The PDK used here is IHP SG13G2 with a modified .lib file: the timing, capacitance and power values were changed, while the .lef, .gds and wire RC files are unchanged. All results below are for the modified .lib, and differ from what the original PDK gives.

$ cat config.mk
export PLATFORM = ihp-sg13g2
export DESIGN_NAME = sd_cmd_rp
export DESIGN_NICKNAME = d
export VERILOG_FILES = /design/src/rtl/sd_cmd_rp.sv
export SDC_FILE = /design/constraint.sdc
export NUM_CORES = 1
export LEC_CHECK = 0
export ABC_AREA = 0
export CAP_MARGIN = 0
export CORE_MARGIN = 22
export CORE_UTILIZATION = 60
export DETAILED_ROUTE_END_ITERATION = 8
export DONT_BUFFER_PORTS = 1
export LIB_FILES = /design/modified/sg13g2_stdcell_typ_1p20V_25C.lib
export MAX_ROUTING_LAYER = Metal4
export PLACE_DENSITY = 0.86
export SLEW_MARGIN = 20
export SYNTH_ARGS = -nofsm -noshare
export SYNTH_HDL_FRONTEND = slang
export SYNTH_SLANG_ARGS = --single-unit
$ cat constraint.sdc
create_clock -name clk -period 6.8 [get_ports clk]
set_input_delay 0.34 -clock clk [delete_from_list [all_inputs] [get_ports clk]]
set_output_delay 0.34 -clock clk [all_outputs]
set_load 0.005 [all_outputs]
$ cat src/rtl/sd_cmd_rp.sv
// SPI-mode SD command engine: shifts a CRC7-protected 48-bit command frame onto DI,
// hunts DO for the response start bit and captures R1 (or R1 + 32 bits for CMD8/CMD58).
module sd_cmd_rp #(
  parameter int NCR_MAX    = 128,
  parameter int COUNT_SIZE = 4
) (
  input  logic                  clk,
  input  logic                  reset,
  input  logic [5:0]            index,
  input  logic [31:0]           argument,
  input  logic                  isStart,
  output logic                  isBusy,
  output logic                  isFinish,
  output logic                  isRPFinish,
  output logic                  DI,
  input  logic                  DO,
  output logic [39:0]           response,
  input  logic                  delayStart,
  input  logic [COUNT_SIZE-1:0] delayTimes,
  output logic                  delayFinish
);

  localparam logic [2:0] IDLE = 3'd0;
  localparam logic [2:0] SEND = 3'd1;
  localparam logic [2:0] WAIT = 3'd2;
  localparam logic [2:0] RECV = 3'd3;
  localparam logic [2:0] DONE = 3'd4;

  localparam logic [1:0] D_IDLE  = 2'd0;
  localparam logic [1:0] D_COUNT = 2'd1;
  localparam logic [1:0] D_HOLD  = 2'd2;

  localparam int WW = $clog2(NCR_MAX + 1);
  localparam logic [WW-1:0] WAIT_LAST = WW'(NCR_MAX - 1);

  // Serial CRC7 (x^7 + x^3 + 1, zero seed) over the 40 header bits, MSB first.
  function automatic logic [6:0] crc7(input logic [39:0] data);
    logic [6:0] crc;
    logic       fb;
    crc = 7'd0;
    for (int i = 39; i >= 0; i--) begin
      fb  = data[i] ^ crc[6];
      crc = {crc[5:0], 1'b0} ^ (fb ? 7'h09 : 7'h00);
    end
    return crc;
  endfunction

  logic [2:0]            state_r;
  logic [46:0]           frame_r;
  logic [5:0]            bitCnt_r;
  logic [WW-1:0]         waitCnt_r;
  logic [5:0]            rxCnt_r;
  logic [38:0]           rx_r;
  logic                  isLong_r;
  logic [39:0]           header_s;
  logic [47:0]           frameNext_s;
  logic [1:0]            dState_r;
  logic [COUNT_SIZE-1:0] dCnt_r;

  assign header_s    = {2'b01, index, argument};
  assign frameNext_s = {header_s, crc7(header_s), 1'b1};

  // Command FSM: frame transmission, response hunt and capture.
  always_ff @(posedge clk or posedge reset) begin
    if (reset) begin
      state_r    <= IDLE;
      frame_r    <= '0;
      bitCnt_r   <= 6'd0;
      waitCnt_r  <= '0;
      rxCnt_r    <= 6'd0;
      rx_r       <= '0;
      isLong_r   <= 1'b0;
      DI         <= 1'b1;
      isBusy     <= 1'b0;
      isFinish   <= 1'b0;
      isRPFinish <= 1'b0;
      response   <= 40'd0;
    end else begin
      case (state_r)
        IDLE: begin
          DI <= 1'b1;
          if (isStart) begin
            frame_r  <= frameNext_s[46:0];
            DI       <= frameNext_s[47];
            bitCnt_r <= 6'd47;
            isLong_r <= (index == 6'd8) || (index == 6'd58);
            isBusy   <= 1'b1;
            state_r  <= SEND;
          end
        end
        SEND: begin
          if (bitCnt_r == 6'd0) begin
            DI        <= 1'b1;
            isFinish  <= 1'b1;
            waitCnt_r <= '0;
            state_r   <= WAIT;
          end else begin
            DI       <= frame_r[46];
            frame_r  <= {frame_r[45:0], 1'b1};
            bitCnt_r <= bitCnt_r - 6'd1;
          end
        end
        WAIT: begin
          // A low DO is the R1 start bit; it is bit 7 of the response, always 0.
          if (!DO) begin
            rx_r    <= '0;
            rxCnt_r <= 6'd1;
            state_r <= RECV;
          end else if (waitCnt_r == WAIT_LAST) begin
            response   <= 40'h00_0000_00FF;
            isRPFinish <= 1'b1;
            state_r    <= DONE;
          end else begin
            waitCnt_r <= waitCnt_r + WW'(1);
          end
        end
        RECV: begin
          if (rxCnt_r == (isLong_r ? 6'd39 : 6'd7)) begin
            response   <= isLong_r ? {rx_r, DO} : {32'h0, rx_r[6:0], DO};
            isRPFinish <= 1'b1;
            state_r    <= DONE;
          end else begin
            rx_r    <= {rx_r[37:0], DO};
            rxCnt_r <= rxCnt_r + 6'd1;
          end
        end
        DONE: begin
          if (!isStart) begin
            isBusy     <= 1'b0;
            isFinish   <= 1'b0;
            isRPFinish <= 1'b0;
            state_r    <= IDLE;
          end
        end
        default: begin
          DI      <= 1'b1;
          state_r <= IDLE;
        end
      endcase
    end
  end

  // Delay counter FSM, independent of the command engine.
  always_ff @(posedge clk or posedge reset) begin
    if (reset) begin
      dState_r    <= D_IDLE;
      dCnt_r      <= '0;
      delayFinish <= 1'b0;
    end else begin
      case (dState_r)
        D_IDLE: begin
          if (delayStart) begin
            dCnt_r   <= delayTimes;
            dState_r <= D_COUNT;
          end
        end
        D_COUNT: begin
          if (dCnt_r == '0) begin
            delayFinish <= 1'b1;
            dState_r    <= D_HOLD;
          end else begin
            dCnt_r <= dCnt_r - COUNT_SIZE'(1);
          end
        end
        D_HOLD: begin
          if (!delayStart) begin
            delayFinish <= 1'b0;
            dState_r    <= D_IDLE;
          end
        end
        default: begin
          delayFinish <= 1'b0;
          dState_r    <= D_IDLE;
        end
      endcase
    end
  end

endmodule

$ cat ihp-sg13g2_excerpts/config.mk
# From ihp-sg13g2/config.mk (excerpt)
# A value set with ?= is a default, which the design's own settings replace.
export DONT_USE_CELLS += \
sg13g2_lgcp_1 \
sg13g2_sighold \
sg13g2_slgcp_1 \
sg13g2_dfrbp_2
export IO_PLACER_V ?= Metal2
export IO_PLACER_H ?= Metal3
export CORE_MARGIN ?= 17.5
export PLACE_DENSITY ?= 0.65
export MIN_ROUTING_LAYER    ?= Metal2
export MAX_ROUTING_LAYER    ?= Metal5
$ cat ihp-sg13g2_excerpts/tech.lef
# From ihp-sg13g2/lef/sg13g2_tech.lef (excerpt)
LAYER Metal1
  TYPE ROUTING ;
  DIRECTION HORIZONTAL ;
  PITCH 0.42 ;
  WIDTH 0.16 ;
END Metal1
LAYER Metal2
  TYPE ROUTING ;
  DIRECTION VERTICAL ;
  PITCH 0.48 ;
  WIDTH 0.20 ;
END Metal2
LAYER Metal3
  TYPE ROUTING ;
  DIRECTION HORIZONTAL ;
  PITCH 0.42 ;
  WIDTH 0.20 ;
END Metal3
LAYER Metal4
  TYPE ROUTING ;
  DIRECTION VERTICAL ;
  PITCH 0.48 ;
  WIDTH 0.20 ;
END Metal4
LAYER Metal5
  TYPE ROUTING ;
  DIRECTION HORIZONTAL ;
  PITCH 0.42 ;
  WIDTH 0.20 ;
END Metal5
# From ihp-sg13g2/lef/sg13g2_stdcell.lef (excerpt)
SITE CoreSite
  CLASS CORE ;
  SIZE 0.48 BY 3.78 ;
END CoreSite
$ cat ihp-sg13g2_excerpts/setRC.tcl
# From ihp-sg13g2/setRC.tcl (excerpt)
# Resistance in kohm and capacitance in pF, per um of wire. Final timing uses extracted values instead.
set_layer_rc -layer Metal2 -resistance 2.53519E-03 -capacitance 1.69121E-04
set_layer_rc -layer Metal3 -resistance 1.54329E-03 -capacitance 1.82832E-04
set_layer_rc -layer Metal4 -resistance 6.31424E-04 -capacitance 1.66454E-04
set_layer_rc -layer Metal5 -resistance 6.84051E-04 -capacitance 8.57431E-05
set_wire_rc -signal -resistance 2.07259E-03 -capacitance 1.73072E-04
set_wire_rc -clock -resistance 2.48603E-03 -capacitance 1.44812E-04
$ cat ihp-sg13g2_excerpts/modified/cells.lib
/* modified .lib (not the original values) */
/* An excerpt, not the whole library; the values are the modified ones that the flow read. It holds,
   for a selection of cell families, the type with the most instances after synthesis of the first
   run. It also covers part of the worst setup path after layout of the first run. Delay tables are
   given for some arcs of that path, cut to the rows and columns near its slews and loads. Where
   several tables fit an arc's edges, the slowest sets its delay; tables that set no delay on this
   path are left out. Further tables are examples, with their first few index points only.
   Everything else is left out. */
/* /design/modified/sg13g2_stdcell_typ_1p20V_25C.lib (modified) */
library (sg13g2_stdcell_typ_1p20V_25C) {
  delay_model : table_lookup;
  capacitive_load_unit (1,pf);
  leakage_power_unit : "1pW";
  time_unit : "1ns";
  voltage_unit : "1V";
  nom_voltage : 1.2;
  power_lut_template (POWER_7x7ds1) {
    variable_1 : input_transition_time;
    variable_2 : total_output_net_capacitance;
  }
  lu_table_template (TIMING_DELAY_7x7ds1) {
    variable_1 : input_net_transition;
    variable_2 : total_output_net_capacitance;
  }
  power_lut_template (passive_POWER_7x1ds1) {
    variable_1 : input_transition_time;
  }
  cell (sg13g2_a21oi_1) {
    area : 9.072;
    cell_leakage_power : 255.284;
    pin (Y) {
      direction : "output";
      function : "!((A1*A2)+B1)";
      max_capacitance : 0.3;
      timing () {
        related_pin : "A1";
        timing_sense : negative_unate;
        timing_type : combinational;
        cell_rise (TIMING_DELAY_7x7ds1) {
          index_1 ("0.0186, 0.0966");
          index_2 ("0.001, 0.0234, 0.039");
          values ( \
            "0.0637979, 0.243036, 0.365481", \
            "0.098801, 0.28718, 0.410202" \
          );
        }
      }
    }
    pin (A1) {
      direction : "input";
      capacitance : 0.00334545;
    }
    pin (A2) {
      direction : "input";
      capacitance : 0.00338493;
    }
    pin (B1) {
      direction : "input";
      capacitance : 0.0031949;
    }
  }
  cell (sg13g2_and2_1) {
    area : 9.072;
    cell_leakage_power : 156.875;
    pin (X) {
      direction : "output";
      function : "(A*B)";
      max_capacitance : 0.3;
      timing () {
        related_pin : "A";
        timing_sense : positive_unate;
        timing_type : combinational;
        cell_rise (TIMING_DELAY_7x7ds1) {
          index_1 ("0.0186, 0.0966, 0.174");
          index_2 ("0.001, 0.0234, 0.039");
          values ( \
            "0.0855238, 0.174256, 0.230633", \
            "0.127048, 0.217036, 0.273315", \
            "0.154298, 0.245352, 0.301922" \
          );
        }
      }
    }
    pin (A) {
      direction : "input";
      capacitance : 0.00340703;
    }
    pin (B) {
      direction : "input";
      capacitance : 0.0033984;
    }
  }
  cell (sg13g2_buf_1) {
    area : 7.2576;
    cell_leakage_power : 153.341;
    pin (X) {
      direction : "output";
      function : "A";
      max_capacitance : 0.3;
      timing () {
        related_pin : "A";
        timing_sense : positive_unate;
        timing_type : combinational;
        cell_rise (TIMING_DELAY_7x7ds1) {
          index_1 ("0.0966, 0.174, 0.3294, 0.6408");
          index_2 ("0.0234, 0.039, 0.0648");
          values ( \
            "0.204442, 0.264239, 0.362625", \
            "0.233967, 0.29365, 0.392202", \
            "0.277704, 0.337275, 0.435382", \
            "0.341141, 0.4002, 0.498183" \
          );
        }
      }
    }
    pin (A) {
      direction : "input";
      capacitance : 0.00228602;
    }
  }
  cell (sg13g2_dfrbpq_1) {
    area : 48.9888;
    cell_leakage_power : 612.619;
    pin (Q) {
      direction : "output";
      function : "IQ";
      max_capacitance : 0.3;
      timing () {
        related_pin : "CLK";
        timing_sense : non_unate;
        timing_type : rising_edge;
        cell_rise (TIMING_DELAY_7x7ds1) {
          index_1 ("0.0186, 0.0966, 0.174");
          index_2 ("0.0234, 0.039");
          values ( \
            "0.376645, 0.450282", \
            "0.441493, 0.515328", \
            "0.484925, 0.558741" \
          );
        }
      }
    }
    pin (CLK) {
      direction : "input";
      capacitance : 0.00268659;
      internal_power () {
        rise_power (passive_POWER_7x1ds1) {
          index_1 ("0.0186, 0.0966, 0.174");
          values ( \
            "0.00607574, 0.00586328, 0.00587779" \
          );
        }
      }
    }
    pin (D) {
      direction : "input";
      capacitance : 0.00137703;
    }
    pin (RESET_B) {
      direction : "input";
      capacitance : 0.00493406;
    }
    ff (IQ,IQN) {
      clear : "RESET_B'";
      clocked_on : "CLK";
      next_state : "D";
    }
  }
  cell (sg13g2_inv_1) {
    area : 5.4432;
    cell_leakage_power : 82.5342;
    pin (Y) {
      direction : "output";
      function : "!(A)";
      max_capacitance : 0.3;
      timing () {
        related_pin : "A";
        timing_sense : negative_unate;
        timing_type : combinational;
        cell_rise (TIMING_DELAY_7x7ds1) {
          index_1 ("0.0186, 0.0966");
          index_2 ("0.001, 0.0234, 0.039");
          values ( \
            "0.0366052, 0.151116, 0.228084", \
            "0.0709035, 0.226735, 0.306769" \
          );
        }
      }
    }
    pin (A) {
      direction : "input";
      capacitance : 0.00361299;
    }
  }
  cell (sg13g2_mux2_1) {
    area : 18.144;
    cell_leakage_power : 581.36;
    pin (X) {
      direction : "output";
      function : "(!S*A0)+(S*A1)";
      max_capacitance : 0.3;
      timing () {
        related_pin : "A0";
        timing_sense : positive_unate;
        timing_type : combinational;
        cell_rise (TIMING_DELAY_7x7ds1) {
          index_1 ("0.0186, 0.0966");
          index_2 ("0.001, 0.0234, 0.039");
          values ( \
            "0.115866, 0.219437, 0.284538", \
            "0.16795, 0.272008, 0.337251" \
          );
        }
      }
    }
    pin (A0) {
      direction : "input";
      capacitance : 0.00361472;
    }
    pin (A1) {
      direction : "input";
      capacitance : 0.00374999;
    }
    pin (S) {
      direction : "input";
      capacitance : 0.0065654;
    }
  }
  cell (sg13g2_nand2_1) {
    area : 7.2576;
    cell_leakage_power : 106.432;
    pin (Y) {
      direction : "output";
      function : "!(A*B)";
      max_capacitance : 0.3;
      timing () {
        related_pin : "B";
        timing_sense : negative_unate;
        timing_type : combinational;
        cell_fall (TIMING_DELAY_7x7ds1) {
          index_1 ("0.174, 0.3294, 0.6408");
          index_2 ("0.001, 0.0234, 0.039");
          values ( \
            "0.105779, 0.280793, 0.377523", \
            "0.132036, 0.354048, 0.462882", \
            "0.166917, 0.468032, 0.602096" \
          );
        }
      }
    }
    pin (A) {
      direction : "input";
      capacitance : 0.00314566;
    }
    pin (B) {
      direction : "input";
      capacitance : 0.00324615;
    }
  }
  cell (sg13g2_nand3_1) {
    area : 9.072;
    pin (Y) {
      direction : "output";
      function : "!(A*B*C)";
      max_capacitance : 0.3;
      timing () {
        related_pin : "C";
        timing_sense : negative_unate;
        timing_type : combinational;
        cell_fall (TIMING_DELAY_7x7ds1) {
          index_1 ("0.174, 0.3294, 0.6408");
          index_2 ("0.001, 0.0234");
          values ( \
            "0.142841, 0.357762", \
            "0.176246, 0.422463", \
            "0.219832, 0.529629" \
          );
        }
      }
    }
    pin (A) {
      direction : "input";
      capacitance : 0.00313895;
    }
    pin (B) {
      direction : "input";
      capacitance : 0.00328034;
    }
    pin (C) {
      direction : "input";
      capacitance : 0.0032473;
    }
  }
  cell (sg13g2_nor2_1) {
    area : 7.2576;
    cell_leakage_power : 160.872;
    pin (Y) {
      direction : "output";
      function : "!(A+B)";
      max_capacitance : 0.3;
      timing () {
        related_pin : "B";
        timing_sense : negative_unate;
        timing_type : combinational;
        cell_rise (TIMING_DELAY_7x7ds1) {
          index_1 ("0.0966, 0.174, 0.3294");
          index_2 ("0.0234, 0.039");
          values ( \
            "0.310878, 0.448873", \
            "0.361767, 0.501731", \
            "0.451145, 0.60558" \
          );
        }
      }
      internal_power () {
        related_pin : "B";
        rise_power (POWER_7x7ds1) {
          index_1 ("0.0186, 0.0966, 0.174");
          index_2 ("0.001, 0.0234");
          values ( \
            "0.00201821, 0.00239569", \
            "0.00194284, 0.00216684", \
            "0.00208206, 0.00214686" \
          );
        }
      }
    }
    pin (A) {
      direction : "input";
      capacitance : 0.003588;
    }
    pin (B) {
      direction : "input";
      capacitance : 0.00344449;
    }
  }
  cell (sg13g2_nor2b_2) {
    area : 12.7008;
    pin (Y) {
      direction : "output";
      function : "!(A+!B_N)";
      max_capacitance : 0.6;
      timing () {
        related_pin : "B_N";
        timing_sense : positive_unate;
        timing_type : combinational;
        cell_rise (TIMING_DELAY_7x7ds1) {
          index_1 ("0.174, 0.3294, 0.6408");
          index_2 ("0.001, 0.0468, 0.078");
          values ( \
            "0.217, 0.425594, 0.563367", \
            "0.273711, 0.484751, 0.622583", \
            "0.35218, 0.570107, 0.707965" \
          );
        }
      }
    }
    pin (A) {
      direction : "input";
      capacitance : 0.00669255;
    }
    pin (B_N) {
      direction : "input";
      capacitance : 0.00316295;
    }
  }
  cell (sg13g2_o21ai_1) {
    area : 9.072;
    cell_leakage_power : 217.821;
    pin (Y) {
      direction : "output";
      function : "!((A1+A2)*B1)";
      max_capacitance : 0.3;
      timing () {
        related_pin : "B1";
        timing_sense : negative_unate;
        timing_type : combinational;
        when : "(!A1 * A2)";
        cell_rise (TIMING_DELAY_7x7ds1) {
          index_1 ("0.0966, 0.174, 0.3294");
          index_2 ("0.001, 0.0234");
          values ( \
            "0.087486, 0.257698", \
            "0.109397, 0.321037", \
            "0.14045, 0.422758" \
          );
        }
      }
      internal_power () {
        related_pin : "B1";
        rise_power (POWER_7x7ds1) {
          index_1 ("0.0186, 0.0966, 0.174");
          index_2 ("0.001, 0.0234, 0.039");
          values ( \
            "0.00141543, 0.00184466, 0.00183829", \
            "0.00128725, 0.0016474, 0.00167997", \
            "0.00141118, 0.0015265, 0.00164046" \
          );
        }
      }
    }
    pin (A1) {
      direction : "input";
      capacitance : 0.00293325;
    }
    pin (A2) {
      direction : "input";
      capacitance : 0.00290632;
    }
    pin (B1) {
      direction : "input";
      capacitance : 0.00279238;
    }
  }
  cell (sg13g2_or3_1) {
    area : 12.7008;
    cell_leakage_power : 307.246;
    pin (X) {
      direction : "output";
      function : "(A+B+C)";
      max_capacitance : 0.3;
      timing () {
        related_pin : "A";
        timing_sense : positive_unate;
        timing_type : combinational;
        cell_rise (TIMING_DELAY_7x7ds1) {
          index_1 ("0.0186, 0.0966");
          index_2 ("0.001, 0.0234");
          values ( \
            "0.0632653, 0.129553", \
            "0.103333, 0.170007" \
          );
        }
      }
    }
    pin (A) {
      direction : "input";
      capacitance : 0.00324279;
    }
    pin (B) {
      direction : "input";
      capacitance : 0.00315954;
    }
    pin (C) {
      direction : "input";
      capacitance : 0.00300385;
    }
  }
  cell (sg13g2_xnor2_1) {
    area : 14.5152;
    cell_leakage_power : 227.877;
    pin (Y) {
      direction : "output";
      function : "!(A^B)";
      max_capacitance : 0.3;
      timing () {
        related_pin : "A";
        timing_sense : non_unate;
        timing_type : combinational;
        cell_rise (TIMING_DELAY_7x7ds1) {
          index_1 ("0.0186, 0.0966, 0.174");
          index_2 ("0.001, 0.0234, 0.039");
          values ( \
            "0.0647314, 0.221834, 0.328853", \
            "0.097506, 0.260114, 0.367566", \
            "0.117866, 0.293177, 0.401557" \
          );
        }
      }
    }
    pin (A) {
      direction : "input";
      capacitance : 0.0053407;
    }
    pin (B) {
      direction : "input";
      capacitance : 0.00483389;
    }
  }
}
# results with the modified .lib
=== Word level (Yosys, flattened, before mapping) ===
Cells that the tools add are included.

* Register bits: 161
* Latch bits: 0
* Bits in writable memories: 0
* Bits in read-only memories: 0
* Bits of input ports: 47
* Logic and storage cells: 234
* Memories: 0

* $add $sub $neg: 4
* Multipliers: 0
* Div/mod/pow operators: 0
* Order comparisons: 0
* Eq/ne operators: 25
* Shift-type cells: 0
* Mux-type cells: 89
* Bitwise logic cells: 76
* Reductions and logical operators: 25

{| class="wikitable"
|+ Operators with widths
! cell !! number
|-
| $xor A7 B4 Y7 || 36
|-
| $mux W4 || 40
|-
| $mux W40 || 4
|-
| $mux W47 || 2
|-
| $pmux W47 S2 || 1
|-
| $pmux W40 S2 || 1
|-
| $mux W39 || 2
|-
| $pmux W39 S2 || 1
|-
| $xor A1 B1 Y1 || 35
|-
| $mux W6 || 5
|-
| $ne A2 B2 Y1 const B || 14
|-
| $mux W8 || 3
|-
| $pmux W6 S2 || 2
|-
| $reduce_and A3 Y1 || 7
|-
| $mux W3 || 6
|-
| $pmux W8 S2 || 1
|-
| $pmux W3 S5 || 1
|-
| $reduce_bool A2 Y1 || 6
|-
| $mux W1 || 10
|-
| $reduce_and A5 Y1 || 2
|-
| $pmux W1 S3 || 3
|-
| $add A8 B1 Y8 const B || 1
|-
| $eq A8 B7 Y1 const B || 1
|-
| $pmux W4 S2 || 1
|-
| other kinds (28) || 34
|}

=== Logic depth before layout (Yosys ltp) ===
Gate-level depths: netlist of the first run.

* Depth in word-level cells: 111
* Depth in mapped cells: 10

=== Worst setup path after synthesis of the first run ===
No wires, ideal clock.

* Path type: register -> register
* Start point: register waitCnt_r[0]
* End point: register response[0]
* Arrival: 2007 ps
* Required time: 6557 ps
* Path slack: 4550 ps
* Stages on the path, launching flop included: 11
* Buffers on the path: 3
* Cell sequence: dfrbpq_1 -> buf_16 -> and4_2 -> and3_2 -> nand2_2 -> o21ai_1 -> and3_1 -> buf_8 -> buf_4 -> o21ai_1 -> o21ai_1

* Longest elaborated chain between the ends: 3

{| class="wikitable"
|+ RTL lines
! item !! line !! RTL
|-
| from (decl) || 51 || <nowiki>logic [WW-1:0] waitCnt_r;</nowiki>
|-
| from (signal assigned) || 114 || <nowiki>waitCnt_r <= waitCnt_r + WW'(1);</nowiki>
|-
| $eq A8 B7 Y1 || 109 || <nowiki>end else if (waitCnt_r == WAIT_LAST) begin</nowiki>
|-
| $ne A2 B2 Y1 (no line) || n/a ||
|-
| $reduce_and A4 Y1 (no line) || n/a ||
|-
| to (signal assigned) || 119 || <nowiki>response <= isLong_r ? {rx_r, DO} : {32'h0, rx_r[6:0], DO};</nowiki>
|-
| to (decl) || 17 || <nowiki>output logic [39:0] response,</nowiki>
|}

No other way between the ends.
A chain may end at the register's enable or synchronous reset.

=== Worst setup path in the final report of the first run ===
* Start point: register state_r[1]
* End point: register response[34]

* Longest elaborated chain between the ends: 3
* Elaborated cells between the ends (all ways): 8

{| class="wikitable"
|+ RTL lines
! item !! line !! RTL
|-
| from (decl) || 48 || <nowiki>logic [2:0] state_r;</nowiki>
|-
| from (signal assigned) || 66 || <nowiki>state_r <= IDLE;</nowiki>
|-
| from (signal assigned) || 88 || <nowiki>state_r <= SEND;</nowiki>
|-
| from (signal assigned) || 96 || <nowiki>state_r <= WAIT;</nowiki>
|-
| $eq A3 B2 Y1 || 79 || <nowiki>case (state_r)</nowiki>
|-
| $ne A2 B2 Y1 (no line) or $reduce_bool A2 Y1 (tied branches) || n/a ||
|-
| $reduce_and A4 Y1 (no line) || n/a ||
|}

Parallel ways exist; a longest one is shown, timed or not.

=== Use of the excerpt's cells after synthesis of the first run ===
{| class="wikitable"
|+ Instances and area
! cell type !! number !! area of all instances (µm²)
|-
| dfrbpq_1 || 161 || 7887.2
|-
| nor2_1 || 132 || 958.0
|-
| o21ai_1 || 127 || 1152.1
|-
| nand2_1 || 94 || 682.2
|-
| xnor2_1 || 64 || 929.0
|-
| inv_1 || 52 || 283.0
|-
| nand3_1 || 38 || 344.7
|-
| buf_1 || 24 || 174.2
|-
| a21oi_1 || 14 || 127.0
|-
| mux2_1 || 6 || 108.9
|-
| and2_1 || 5 || 45.4
|-
| or3_1 || 3 || 38.1
|-
| nor2b_2 || 2 || 25.4
|-
| other types (22) || 134 || 1551.0
|-
| total || 856 || 14306.3
|}

=== Slew, load and delay along the final worst setup path of the first run ===
With extracted wires. A load is pins plus wire; the timer also models wire resistance, so a delay can differ from the table's value at that load.

* Path type: register -> register
* Launch clock arrival: 0.5215 ns

{| class="wikitable"
|+ Arc by arc
! cell type !! timing arc !! edge in and out !! input wire delay (ns) !! slew at the input (ns) !! fanout !! load (pF) !! arc delay (ns) !! arrival at the output (ns)
|-
| dfrbpq_1 || CLK->Q || rise->rise || 0.0000 || 0.0352 || 4 || 0.0262 || 0.4038 || 0.9253
|-
| nor2b_2 || B_N->Y || rise->rise || 0.0002 || 0.1909 || 6 || 0.0259 || 0.3368 || 1.2622
|-
| nand2_1 || B->Y || rise->fall || 0.0003 || 0.2097 || 4 || 0.0190 || 0.2610 || 1.5235
|-
| nor2_1 || B->Y || fall->rise || 0.0001 || 0.2412 || 6 || 0.0292 || 0.4550 || 1.9785
|-
| buf_1 || A->X || rise->rise || 0.0005 || 0.4184 || 6 || 0.0288 || 0.3163 || 2.2954
|-
| buf_1 || A->X || rise->rise || 0.0003 || 0.1722 || 8 || 0.0349 || 0.2772 || 2.5729
|-
| buf_1 || A->X || rise->rise || 0.0003 || 0.2031 || 8 || 0.0438 || 0.3196 || 2.8928
|-
| buf_1 || A->X || rise->rise || 0.0007 || 0.2516 || 8 || 0.0474 || 0.3470 || 3.2405
|-
| nand3_1 || C->Y || rise->fall || 0.0004 || 0.2718 || 1 || 0.0057 || 0.2130 || 3.4539
|-
| o21ai_1 || B1->Y || fall->rise || 0.0000 || 0.1289 || 1 || 0.0046 || 0.1269 || 3.5808
|}

* Arrival: 3.5809 ns
* Required time: 7.0556 ns
* Path slack: 3.4747 ns

# results with the modified .lib
==> results of run 1 <==
cells in the final DEF (no fill, tap or decap), types with 33 or more instances in the layout:
| cell type | netlist | final |
|---|---|---|
| buf_8 | 6 | 33 |
| buf_1 | 24 | 82 |
| xnor2_1 | 64 | 64 |
| o21ai_1 | 127 | 127 |
| dfrbpq_1 | 161 | 161 |
| nor3_1 | 44 | 44 |
| inv_1 | 52 | 52 |
| nand3_1 | 38 | 38 |
| nand2_1 | 94 | 94 |
| nor2_1 | 132 | 132 |
cell usage after synthesis, drive strengths merged:
master    n  area [sq um]
dfrbpq  161          7890
nor2    137          1010
o21ai   127          1150
nand2    95           693
xnor2    64           929
inv      52           283
buf      48           526
nor3     44           399
nand3    38           345
xor2     19           276
a21oi    14           127
nand2b    9          87.1
a22oi     7          75.9
nor2b     7          70.8
mux2      6           109
a21o      5          63.5
and2      5          45.4
nand3b    3          38.1
nor4      3          43.5
or2       3          27.2
or3       3          38.1
and3      2          25.4
and4      2          30.8
nand4     2          21.8
layout make-up:
class	count	area share (%)
timing repair buffer	84	3.94
multi-input combinational	595	35.2
sequential	161	49.5
clock buffer	50	9.50
inverter	52	1.78
layer usage:
metal	GRT usage, %	up-vias	routed length (um)
Metal5	-	-	0
Metal2	21.4	2730	13400
Metal3	13.2	119	10700
Metal1	-	3106	-
Metal4	0	0	528
stage by stage:
stage          hold slack [ps]  setup slack (ps)  instance area (sq um)
2_1_floorplan              447               868                  14300
3_3_place_gp               469              3830                  14400
3_5_place_dp               485              3600                  14400
4_1_cts                   12.6              3510                  15900
5_1_grt                   8.89              3210                  15900
6_report                  36.5              3470                  15900
flip-flops by register name, indices dropped and copies added, names as in the netlist, 3 cells and up:
signal and count:
state_r 3, dCnt_r 4, rx_r 39, bitCnt_r 6, waitCnt_r 8, response 40
frame_r 47, rxCnt_r 6
power by group through the flow:
stage               Combinational, mW  Clock (mW)  Sequential, mW
global placement                0.600           0            1.18
CTS                             0.644       0.699            1.18
detailed placement              0.630           0            1.18
floorplan                       0.514           0            1.12
global route                    0.734       0.740            1.21
finish                          0.647       0.691            1.17
worst max-delay path by stage:
stage / startpoint / end / cells after the start
CTS: state_r[1] / response[34] / 9
floorplan: reset / DI / 1
global placement: state_r[1] / response[35] / 9
detailed placement: state_r[1] / response[38] / 9
global route: state_r[1] / response[34] / 9
finish: state_r[1] / response[34] / 9
worst reg2reg max path, stage delays in order (launching register included):
cell and delay (ps):
dfrbpq_1 400, nor2b_2 340, nand2_1 260, nor2_1 460, buf_1 320, buf_1 280, buf_1 320, buf_1 350
nand3_1 210, o21ai_1 130
cells by family after synthesis:
family	Yosys count	share of synthesized area, %
compound gates	153	9.92
xor+xnor	83	8.42
buf+inv	100	5.66
flops	161	55.1
mux	6	0.761
simple gates	353	20.1
==> impl_metrics.env, run 1 <==
export IMPL_status="complete, but fails checks"
export IMPL_violations="max-fanout violations"
export IMPL_diodes=0
export IMPL_cp_slowest_cell="nor2_1"
export IMPL_final_setup_skew_ps=13.2
export IMPL_seq_power_share_pct=46.7
export IMPL_critPathLaunchType="flip-flop"
export IMPL_core_sq_mm=0.0233
export IMPL_grt_pass1_vias=6077
export IMPL_arrival_ps=3580
export IMPL_wl_per_cell_um=26.2
export IMPL_synth_avg_cell_area_sq_um=16.7
export IMPL_syn_instance_count=856
export IMPL_cp_end_kind="flip-flop"
export IMPL_cts_hold_buf=2
export IMPL_cp_top_family="buffers and inverters"
export IMPL_synth_seq_area_share_pct=55.1
export IMPL_n_fill_cell=1038
export IMPL_cts_tree="built"
export IMPL_path_common_cell="buf_1"
export IMPL_taps=0
export IMPL_worst_path_buf_inv=4
export IMPL_die_height_um=198
export IMPL_firstDrtPassIters=4
export IMPL_initial_utilization_pct=61.4
export IMPL_grt_max_degree=17
export IMPL_clk_pin_slew_worst_paths_ps=40
export IMPL_setup_tns_final_ps=0
export IMPL_drtAntennaViolNets=0
export IMPL_hp_class="in2reg"
export IMPL_drv_slew=0
export IMPL_cts_buffer_depth=3
export IMPL_critPathKind="reg2reg"
export IMPL_portBuffers=0
export IMPL_cts_setup_buffers=0
export IMPL_globalplace_congestion=0.707
export IMPL_yosys_warnings=1
export IMPL_die_x_um=198
export IMPL_switchingPower_uw=913
export IMPL_syn_area_sq_mm=0.0143
export IMPL_drive_gt1_share_pct=6.58
export IMPL_core_rowCount=40
export IMPL_hold_violations=0
export IMPL_cp_data_required_time_ps=7060
export IMPL_h_tree_depth=5
export IMPL_fanout_violations=1
export IMPL_syn_nets=903
export IMPL_route_detailed_drc=0
export IMPL_antenna_found_initial=0
export IMPL_first_iter_violations=291
export IMPL_clock_sinks=161
export IMPL_routed_via_count=5955
export IMPL_swShare_pct=36.3
export IMPL_hold_end="frame_r[22]"
export IMPL_synthToLayoutAreaGrowth_pct=11.3
export IMPL_r2r_slack_ps=3470
export IMPL_p_leak_nw=716
export IMPL_clock_power_share_pct=27.5
export IMPL_ir_worst_vdd_v=0.00148
export IMPL_cts_buffers=49
export IMPL_via_per_inst=6.32
export IMPL_cap_violations=0
export IMPL_cp_cell_sequence="nor2b_2 -> nand2_1 -> nor2_1 -> buf_1 -> buf_1 -> buf_1 -> buf_1 -> nand3_1 -> o21ai_1"
export IMPL_multi_input_area_sq_mm=0.00561
export IMPL_synth_seq_cells=161
export IMPL_final_cells=942
export IMPL_seqCellArea_sq_mm=0.00789
export IMPL_fin_nets=990
export IMPL_cts_resized_gates=0
export IMPL_grt_pass1_wl_mm=39.3
export IMPL_wl_mm=24.6
export IMPL_critical_path_max_stage_delay_ps=450
export IMPL_post_dp_hpwl_mm=18.0
export IMPL_finalSetupViolCount=0
export IMPL_ff2ff_path_depth=9
export IMPL_postLayoutCoreUtil_pct=68.3
export IMPL_rsz0062_at_grt="false"
export IMPL_timing_rr_end="response[34]"
export IMPL_fmax_ghz=0.301
export IMPL_cts_root_buf="buf_8"
export IMPL_whs_path_depth=2
export IMPL_finalCriticalPeriod_ps=3330
export IMPL_clkLatencyLatePin_ps=530
export IMPL_combPwrFrac_pct=25.8
export IMPL_p_int_mw=1.60
export IMPL_worst_pin_slew_ps=685
export IMPL_fin_crit_sh_pct=48.9
export IMPL_die_area_sq_mm=0.0394
export IMPL_reg2reg_from="state_r[1]"
export IMPL_slew_headroom_pct=72.7
export IMPL_grt_use_total_pct=11.7
export IMPL_crit_fanout=8
export IMPL_io_pins=92
export IMPL_power_total_mw=2.51
export IMPL_synth_cell_type_count=35
export IMPL_dp_cells=890
export IMPL_power_density_mw_per_mm2=158
export IMPL_grt_overflow_total=0
export IMPL_min_from="argument[14]"
Note: power is estimated with default switching activity, not from simulation.
==> run 2: changes to the inputs <==
==> constraint.sdc (replaced) <==
create_clock -name clk -period 3.2 [get_ports clk]
set_input_delay 0.16 -clock clk [delete_from_list [all_inputs] [get_ports clk]]
set_output_delay 0.16 -clock clk [all_outputs]
set_load 0.005 [all_outputs]
# results with the modified .lib
==> run 2 against run 1 <==
  * The run still ends with max-fanout violations unresolved
  * Register-to-register slack worse by 3100 ps
  * Via count is 7.8% higher
  * Count of clock-buffer cells in the layout stayed put
  * Sequential share of layout area fell by 2.5 points
  * Highest routed layer unchanged
==> impl_metrics.env, run 2 (same netlist as run 1, synthesis figures left out) <==
export IMPL_status="complete, but fails checks"
export IMPL_violations="max-fanout violations"
export IMPL_slew_headroom_pct=74.4
export IMPL_clkLatencyLatePin_ps=530
export IMPL_drive_gt1_share_pct=6.69
export IMPL_swShare_pct=36.7
export IMPL_hold_ws_ps=19.8
export IMPL_globalplace_congestion=0.708
export IMPL_r2r_slack_ps=380
export IMPL_core_rowCount=40
export IMPL_busiest_layer="Metal2"
export IMPL_diodes=0
export IMPL_grt_overflow_total=0
export IMPL_via_per_inst=6.41
export IMPL_fanout_violations=1
export IMPL_hp_class="in2reg"
export IMPL_seq_power_share_pct=46.1
export IMPL_arrival_ps=3080
export IMPL_fmax_ghz=0.354
export IMPL_ir_worst_vdd_v=0.00384
export IMPL_drtAntennaViolNets=0
export IMPL_use_metal4_pct=0.510
export IMPL_clock_power_share_pct=27.3
export IMPL_cp_end_kind="flip-flop"
export IMPL_mostFrequentLayoutCells="dfrbpq_1, nor2_1, o21ai_1, buf_1, nand2_1"
export IMPL_layout_commonest_cell="dfrbpq_1"
export IMPL_switchingPower_mw=1.99
export IMPL_cts_setup_buffers=0
export IMPL_crit_fanout=8
export IMPL_taps=0
export IMPL_first_iter_violations=381
export IMPL_grt_pass1_wl_mm=43.1
export IMPL_core_sq_mm=0.0233
export IMPL_fin_nets=1050
export IMPL_h_tree_depth=5
export IMPL_initial_utilization_pct=61.4
export IMPL_cap_violations=0
export IMPL_cts_resized_gates=0
export IMPL_p_int_mw=3.42
export IMPL_rsz0062_at_grt="false"
export IMPL_io_pins=92
export IMPL_drv_slew=0
export IMPL_post_dp_hpwl_mm=18.2
export IMPL_critPathLaunchType="flip-flop"
export IMPL_finalSetupViolCount=0
export IMPL_combPwrFrac_pct=26.6
export IMPL_grt_max_degree=17
export IMPL_routed_via_count=6419
export IMPL_die_height_um=198
export IMPL_fin_crit_sh_pct=88.3
export IMPL_cts_tree="built"
export IMPL_final_setup_skew_ps=7.74
export IMPL_cts_buffer_depth=3
export IMPL_worst_pin_slew_ps=641
export IMPL_grt_pass1_vias=6459
export IMPL_firstDrtPassIters=4
export IMPL_portBuffers=0
export IMPL_power_density_mw_per_mm2=323
export IMPL_die_x_um=198
export IMPL_antenna_found_initial=0
export IMPL_cts_buffers=49
export IMPL_synthToLayoutAreaGrowth_pct=17.1
export IMPL_route_detailed_drc=0
export IMPL_wl_per_cell_um=27.5
export IMPL_clock_sinks=161
export IMPL_metal3_usage_pct=13.5
export IMPL_top_regs="frame_r (47), response (40), rx_r (39)"
export IMPL_regMostFlops="frame_r"
export IMPL_wl_mm=27.5
export IMPL_cts_root_buf="buf_8"
export IMPL_critPathKind="reg2reg"
export IMPL_die_area_sq_mm=0.0394
export IMPL_hold_violations=0
export IMPL_cp_data_required_time_ps=3460
export IMPL_clk_pin_slew_worst_paths_ps=30
export IMPL_p_leak_nw=687
export IMPL_grt_use_total_pct=13.0
export IMPL_largest_reg_flops=47
export IMPL_setup_tns_final_ps=0
export IMPL_grt_metal2_usage_pct=24.8
export IMPL_finalCriticalPeriod_ps=2820
==> run 2: cell types whose count changed in the layout (fill, tap and decap cells not counted), sizes merged <==
| cell | change |
|---|---|
| buf | +17 |
| dlygate4sd3 | +43 |
==> run 2: repair_timing <==
action | in CTS | in global routing
hold buffers | 45 | 0
endpoints found under the hold margin | 58 | 0
endpoints found under the setup margin | 0 | 0
==> run 2: layer usage <==
layer | wire, um | up-vias
Metal1 | - | 3225
Metal2 | 14900 | 2974
Metal3 | 11200 | 220
Metal4 | 1410 | 0
Metal5 | 0 | -
==> run 2: path summary, 6_finish.rpt <==
kind,startpoint,end,depth (start not counted)
min reg2reg,waitCnt_r[7],waitCnt_r[7],1
max in group asynchronous,reset,frame_r[31],5
min,delayTimes[2],dCnt_r[2],3
min in group asynchronous,reset,response[4],2
max reg2reg,waitCnt_r[0],response[28],9
max,waitCnt_r[0],response[28],9
==> run 2: power by group through the flow <==
stage | sequential, mW | clock [mW] | combinational (mW)
floorplan | 2.37 | 0 | 1.09
global placement | 2.49 | 0 | 1.29
detailed placement | 2.51 | 0 | 1.36
CTS | 2.51 | 1.49 | 1.41
global route | 2.57 | 1.58 | 1.63
finish | 2.50 | 1.47 | 1.44
==> run 2: cell type report <==
cell class / count / area, sq um
Timing Repair Buffer: 144 / 1460
Fill cell: 946 / 6540
Sequential cell: 161 / 7890
Inverter: 52 / 285
Clock buffer: 50 / 1510
Multi-Input combinational cell: 595 / 5610
==> run 2: worst max-delay path, cell delays in order (launching register included) <==
cell,delay [ps]
dfrbpq_1,430
and4_2,340
and3_2,240
nand2_2,100
o21ai_1,280
and3_1,350
buf_2,240
buf_1,240
nand3_1,200
o21ai_1,130
==> run 2: through the flow <==
stage	utilization (%)	power, mW	area, sq um	instances	worst slack, ps
after CTS	71.9	5.41	16800	1002	408
after detailed placement	62.3	3.87	14500	907	506
after floorplan	-	3.46	14300	856	21.7
final	71.9	5.41	16800	1002	375
after global placement	62.3	3.78	14500	907	577
after global routing	71.9	5.78	16800	1002	191
==> run 3: changes to the inputs <==
--- a/config.mk
+++ b/config.mk
@@ -9,6 +9,7 @@
 export CAP_MARGIN = 0
 export CORE_MARGIN = 22
 export CORE_UTILIZATION = 60
+export CTS_CLUSTER_SIZE = 7
 export DETAILED_ROUTE_END_ITERATION = 8
 export DONT_BUFFER_PORTS = 1
 export LIB_FILES = /design/modified/sg13g2_stdcell_typ_1p20V_25C.lib
==> constraint.sdc (replaced) <==
create_clock -name clk -period 2.9 [get_ports clk]
set_input_delay 0.145 -clock clk [delete_from_list [all_inputs] [get_ports clk]]
set_output_delay 0.145 -clock clk [all_outputs]
set_load 0.005 [all_outputs]
# results with the modified .lib
==> run 3 against run 2 <==
  * Critical endpoint is now frame_r[18]
  * Cell count rose by 1.0%
  * The run still ends with max-fanout violations unresolved
  * Die area did not move
  * Count of clock-buffer cells in the layout did not move
  * Clock skew rose by 4.6 ps
  * Worst hold slack improved by 10 ps
  * Via count rose by 4.6%
  * Highest routed layer unchanged
  * Cell area rose by 0.95%
  * Fmax rose by 4.0%
  * Non-clock buffer count rose by 10
  * Critical path depth fell by 1
==> impl_metrics.env, run 3 (same netlist as run 1, synthesis figures left out) <==
export IMPL_critPathLaunchType="flip-flop"
export IMPL_hp_class="in2reg"
export IMPL_grt_max_degree=17
export IMPL_hold_ws_ps=30.0
export IMPL_crit_fanout=7
export IMPL_clkLatencyLatePin_ps=540
export IMPL_finalSetupViolCount=0
export IMPL_top_regs="frame_r (47), response (40), rx_r (39)"
export IMPL_h_tree_depth=5
export IMPL_diodes=0
export IMPL_layout_commonest_cell="dfrbpq_1"
export IMPL_grt_use_total_pct=13.8
export IMPL_fanout_violations=1
export IMPL_largest_reg_flops=47
export IMPL_route_detailed_drc=0
export IMPL_firstDrtPassIters=5
export IMPL_drtAntennaViolNets=0
export IMPL_core_rowCount=40
export IMPL_portBuffers=0
export IMPL_metal3WireLength_mm=11.4
export IMPL_cts_buffers=49
export IMPL_cts_tree="built"
export IMPL_setup_tns_final_ps=0
export IMPL_via_per_inst=6.64
export IMPL_drv_slew=0
export IMPL_wl_per_cell_um=28.9
export IMPL_cp_end_kind="flip-flop"
export IMPL_taps=0
export IMPL_stdcell_area_sq_mm=0.0169
export IMPL_rsz0062_at_grt="false"
export IMPL_synthToLayoutAreaGrowth_pct=18.2
export IMPL_placed_area_sq_mm=0.0146
export IMPL_clock_sinks=161
export IMPL_cts_buffer_depth=3
export IMPL_final_setup_skew_ps=12.4
export IMPL_cap_violations=0
export IMPL_grt_overflow_total=0
export IMPL_regMostFlops="frame_r"
export IMPL_hold_violations=0
export IMPL_post_dp_hpwl_mm=18.4
export IMPL_violations="max-fanout violations"
export IMPL_io_pins=92
export IMPL_cp_data_required_time_ps=3140
export IMPL_arrival_ps=2960
export IMPL_wl_metal2_mm=15.4
export IMPL_grt_pass1_wl_mm=45.2
export IMPL_fmax_ghz=0.368
export IMPL_routed_via_count=6715
export IMPL_slew_headroom_pct=75.8
export IMPL_core_sq_mm=0.0233
export IMPL_status="complete, but fails checks"
export IMPL_die_area_sq_mm=0.0394
export IMPL_first_iter_violations=496
export IMPL_antenna_found_initial=0
export IMPL_wl_mm=29.3
export IMPL_ir_worst_vdd_v=0.0107
export IMPL_fin_nets=1060
export IMPL_fin_crit_sh_pct=93.7
export IMPL_p_leak_nw=691
export IMPL_power_density_mw_per_mm2=359
export IMPL_grt_pass1_vias=6562
export IMPL_cts_root_buf="buf_8"
export IMPL_die_x_um=198
export IMPL_drive_gt1_share_pct=7.31
export IMPL_worst_pin_slew_ps=606
export IMPL_dr_wl_metal4_mm=2.42
export IMPL_finalCriticalPeriod_ps=2720
export IMPL_critPathKind="reg2reg"
export IMPL_globalplace_congestion=0.700
export IMPL_mostFrequentLayoutCells="dfrbpq_1, nor2_1, o21ai_1, buf_1, nand2_1"
export IMPL_initial_utilization_pct=61.4
export IMPL_clk_pin_slew_worst_paths_ps=40
export IMPL_die_height_um=198
## run 3: cell types whose count changed in the layout (fill, tap and decap cells not counted), sizes merged
cell | previous run | this run
buf | 149 | 155
dlygate4sd3 | 45 | 49
## run 3: final cells by class
cell class / instances / area [sq um]
clock buffer: 50 / 1510
fill: 907 / 6380
inverter: 52 / 288
multi-input combinational: 595 / 5610
sequential: 161 / 7890
timing repair buffer: 154 / 1610
## run 3: critical path, cell delays in order (launching register included)
cell and delay [ps]:
dfrbpq_1 370, nor4_1 390, nand2_2 280, nand2b_1 190
buf_1 260, buf_1 270, buf_1 250, nor2_1 160
nor3_1 240
## run 3: worst paths after layout
check / endpoint / slack (ps) / startpoint / depth (start not counted)
worst max register to register: frame_r[18] / 180 / bitCnt_r[2] / 8
max in group asynchronous: frame_r[30] / 1360 / reset / 5
min in group asynchronous: response[4] / 540 / reset / 2
worst max-delay path: frame_r[18] / 180 / bitCnt_r[2] / 8
worst min-delay path: dCnt_r[0] / 30 / delayTimes[0] / 4
worst min register to register: waitCnt_r[7] / 500 / waitCnt_r[7] / 1
## run 3: timing repair
action / CTS / global route
gates resized for setup: 0 / 3
hold buffers: 48 / 1
setup buffers: 0 / 2
setup endpoints to repair: 0 / 13
hold endpoints to repair: 61 / 1
## run 3: where the power goes
part | total, mW | internal, mW | switching, mW
Combinational | 1.68 | 0.563 | 1.12
Clock | 1.63 | 0.907 | 0.722
Sequential | 2.77 | 2.31 | 0.459
Total | 6.08 | 3.78 | 2.30
## run 3: metal layers
metal | global-route usage, % | vias up | part of all wire, %
Metal5 | - | - | 0
Metal4 | 1.18 | 0 | 8.3
Metal3 | 13.5 | 351 | 39
Metal1 | - | 3260 | -
Metal2 | 26.7 | 3104 | 53
## run 3: per-stage QoR
| step | utilization (%) | std cells | power (mW) | worst slack (ps) |
|---|---|---|---|---|
| 6_report | 72.6 | 1012 | 6.08 | 184 |
| 4_1_cts | 72.4 | 1009 | 5.97 | 111 |
| 5_1_grt | 72.6 | 1012 | 6.45 | 17.0 |
| 3_3_place_gp | 62.6 | 911 | 4.19 | 251 |
| 2_1_floorplan | - | 856 | 3.81 | 650 |
| 3_5_place_dp | 62.6 | 911 | 4.28 | 157 |
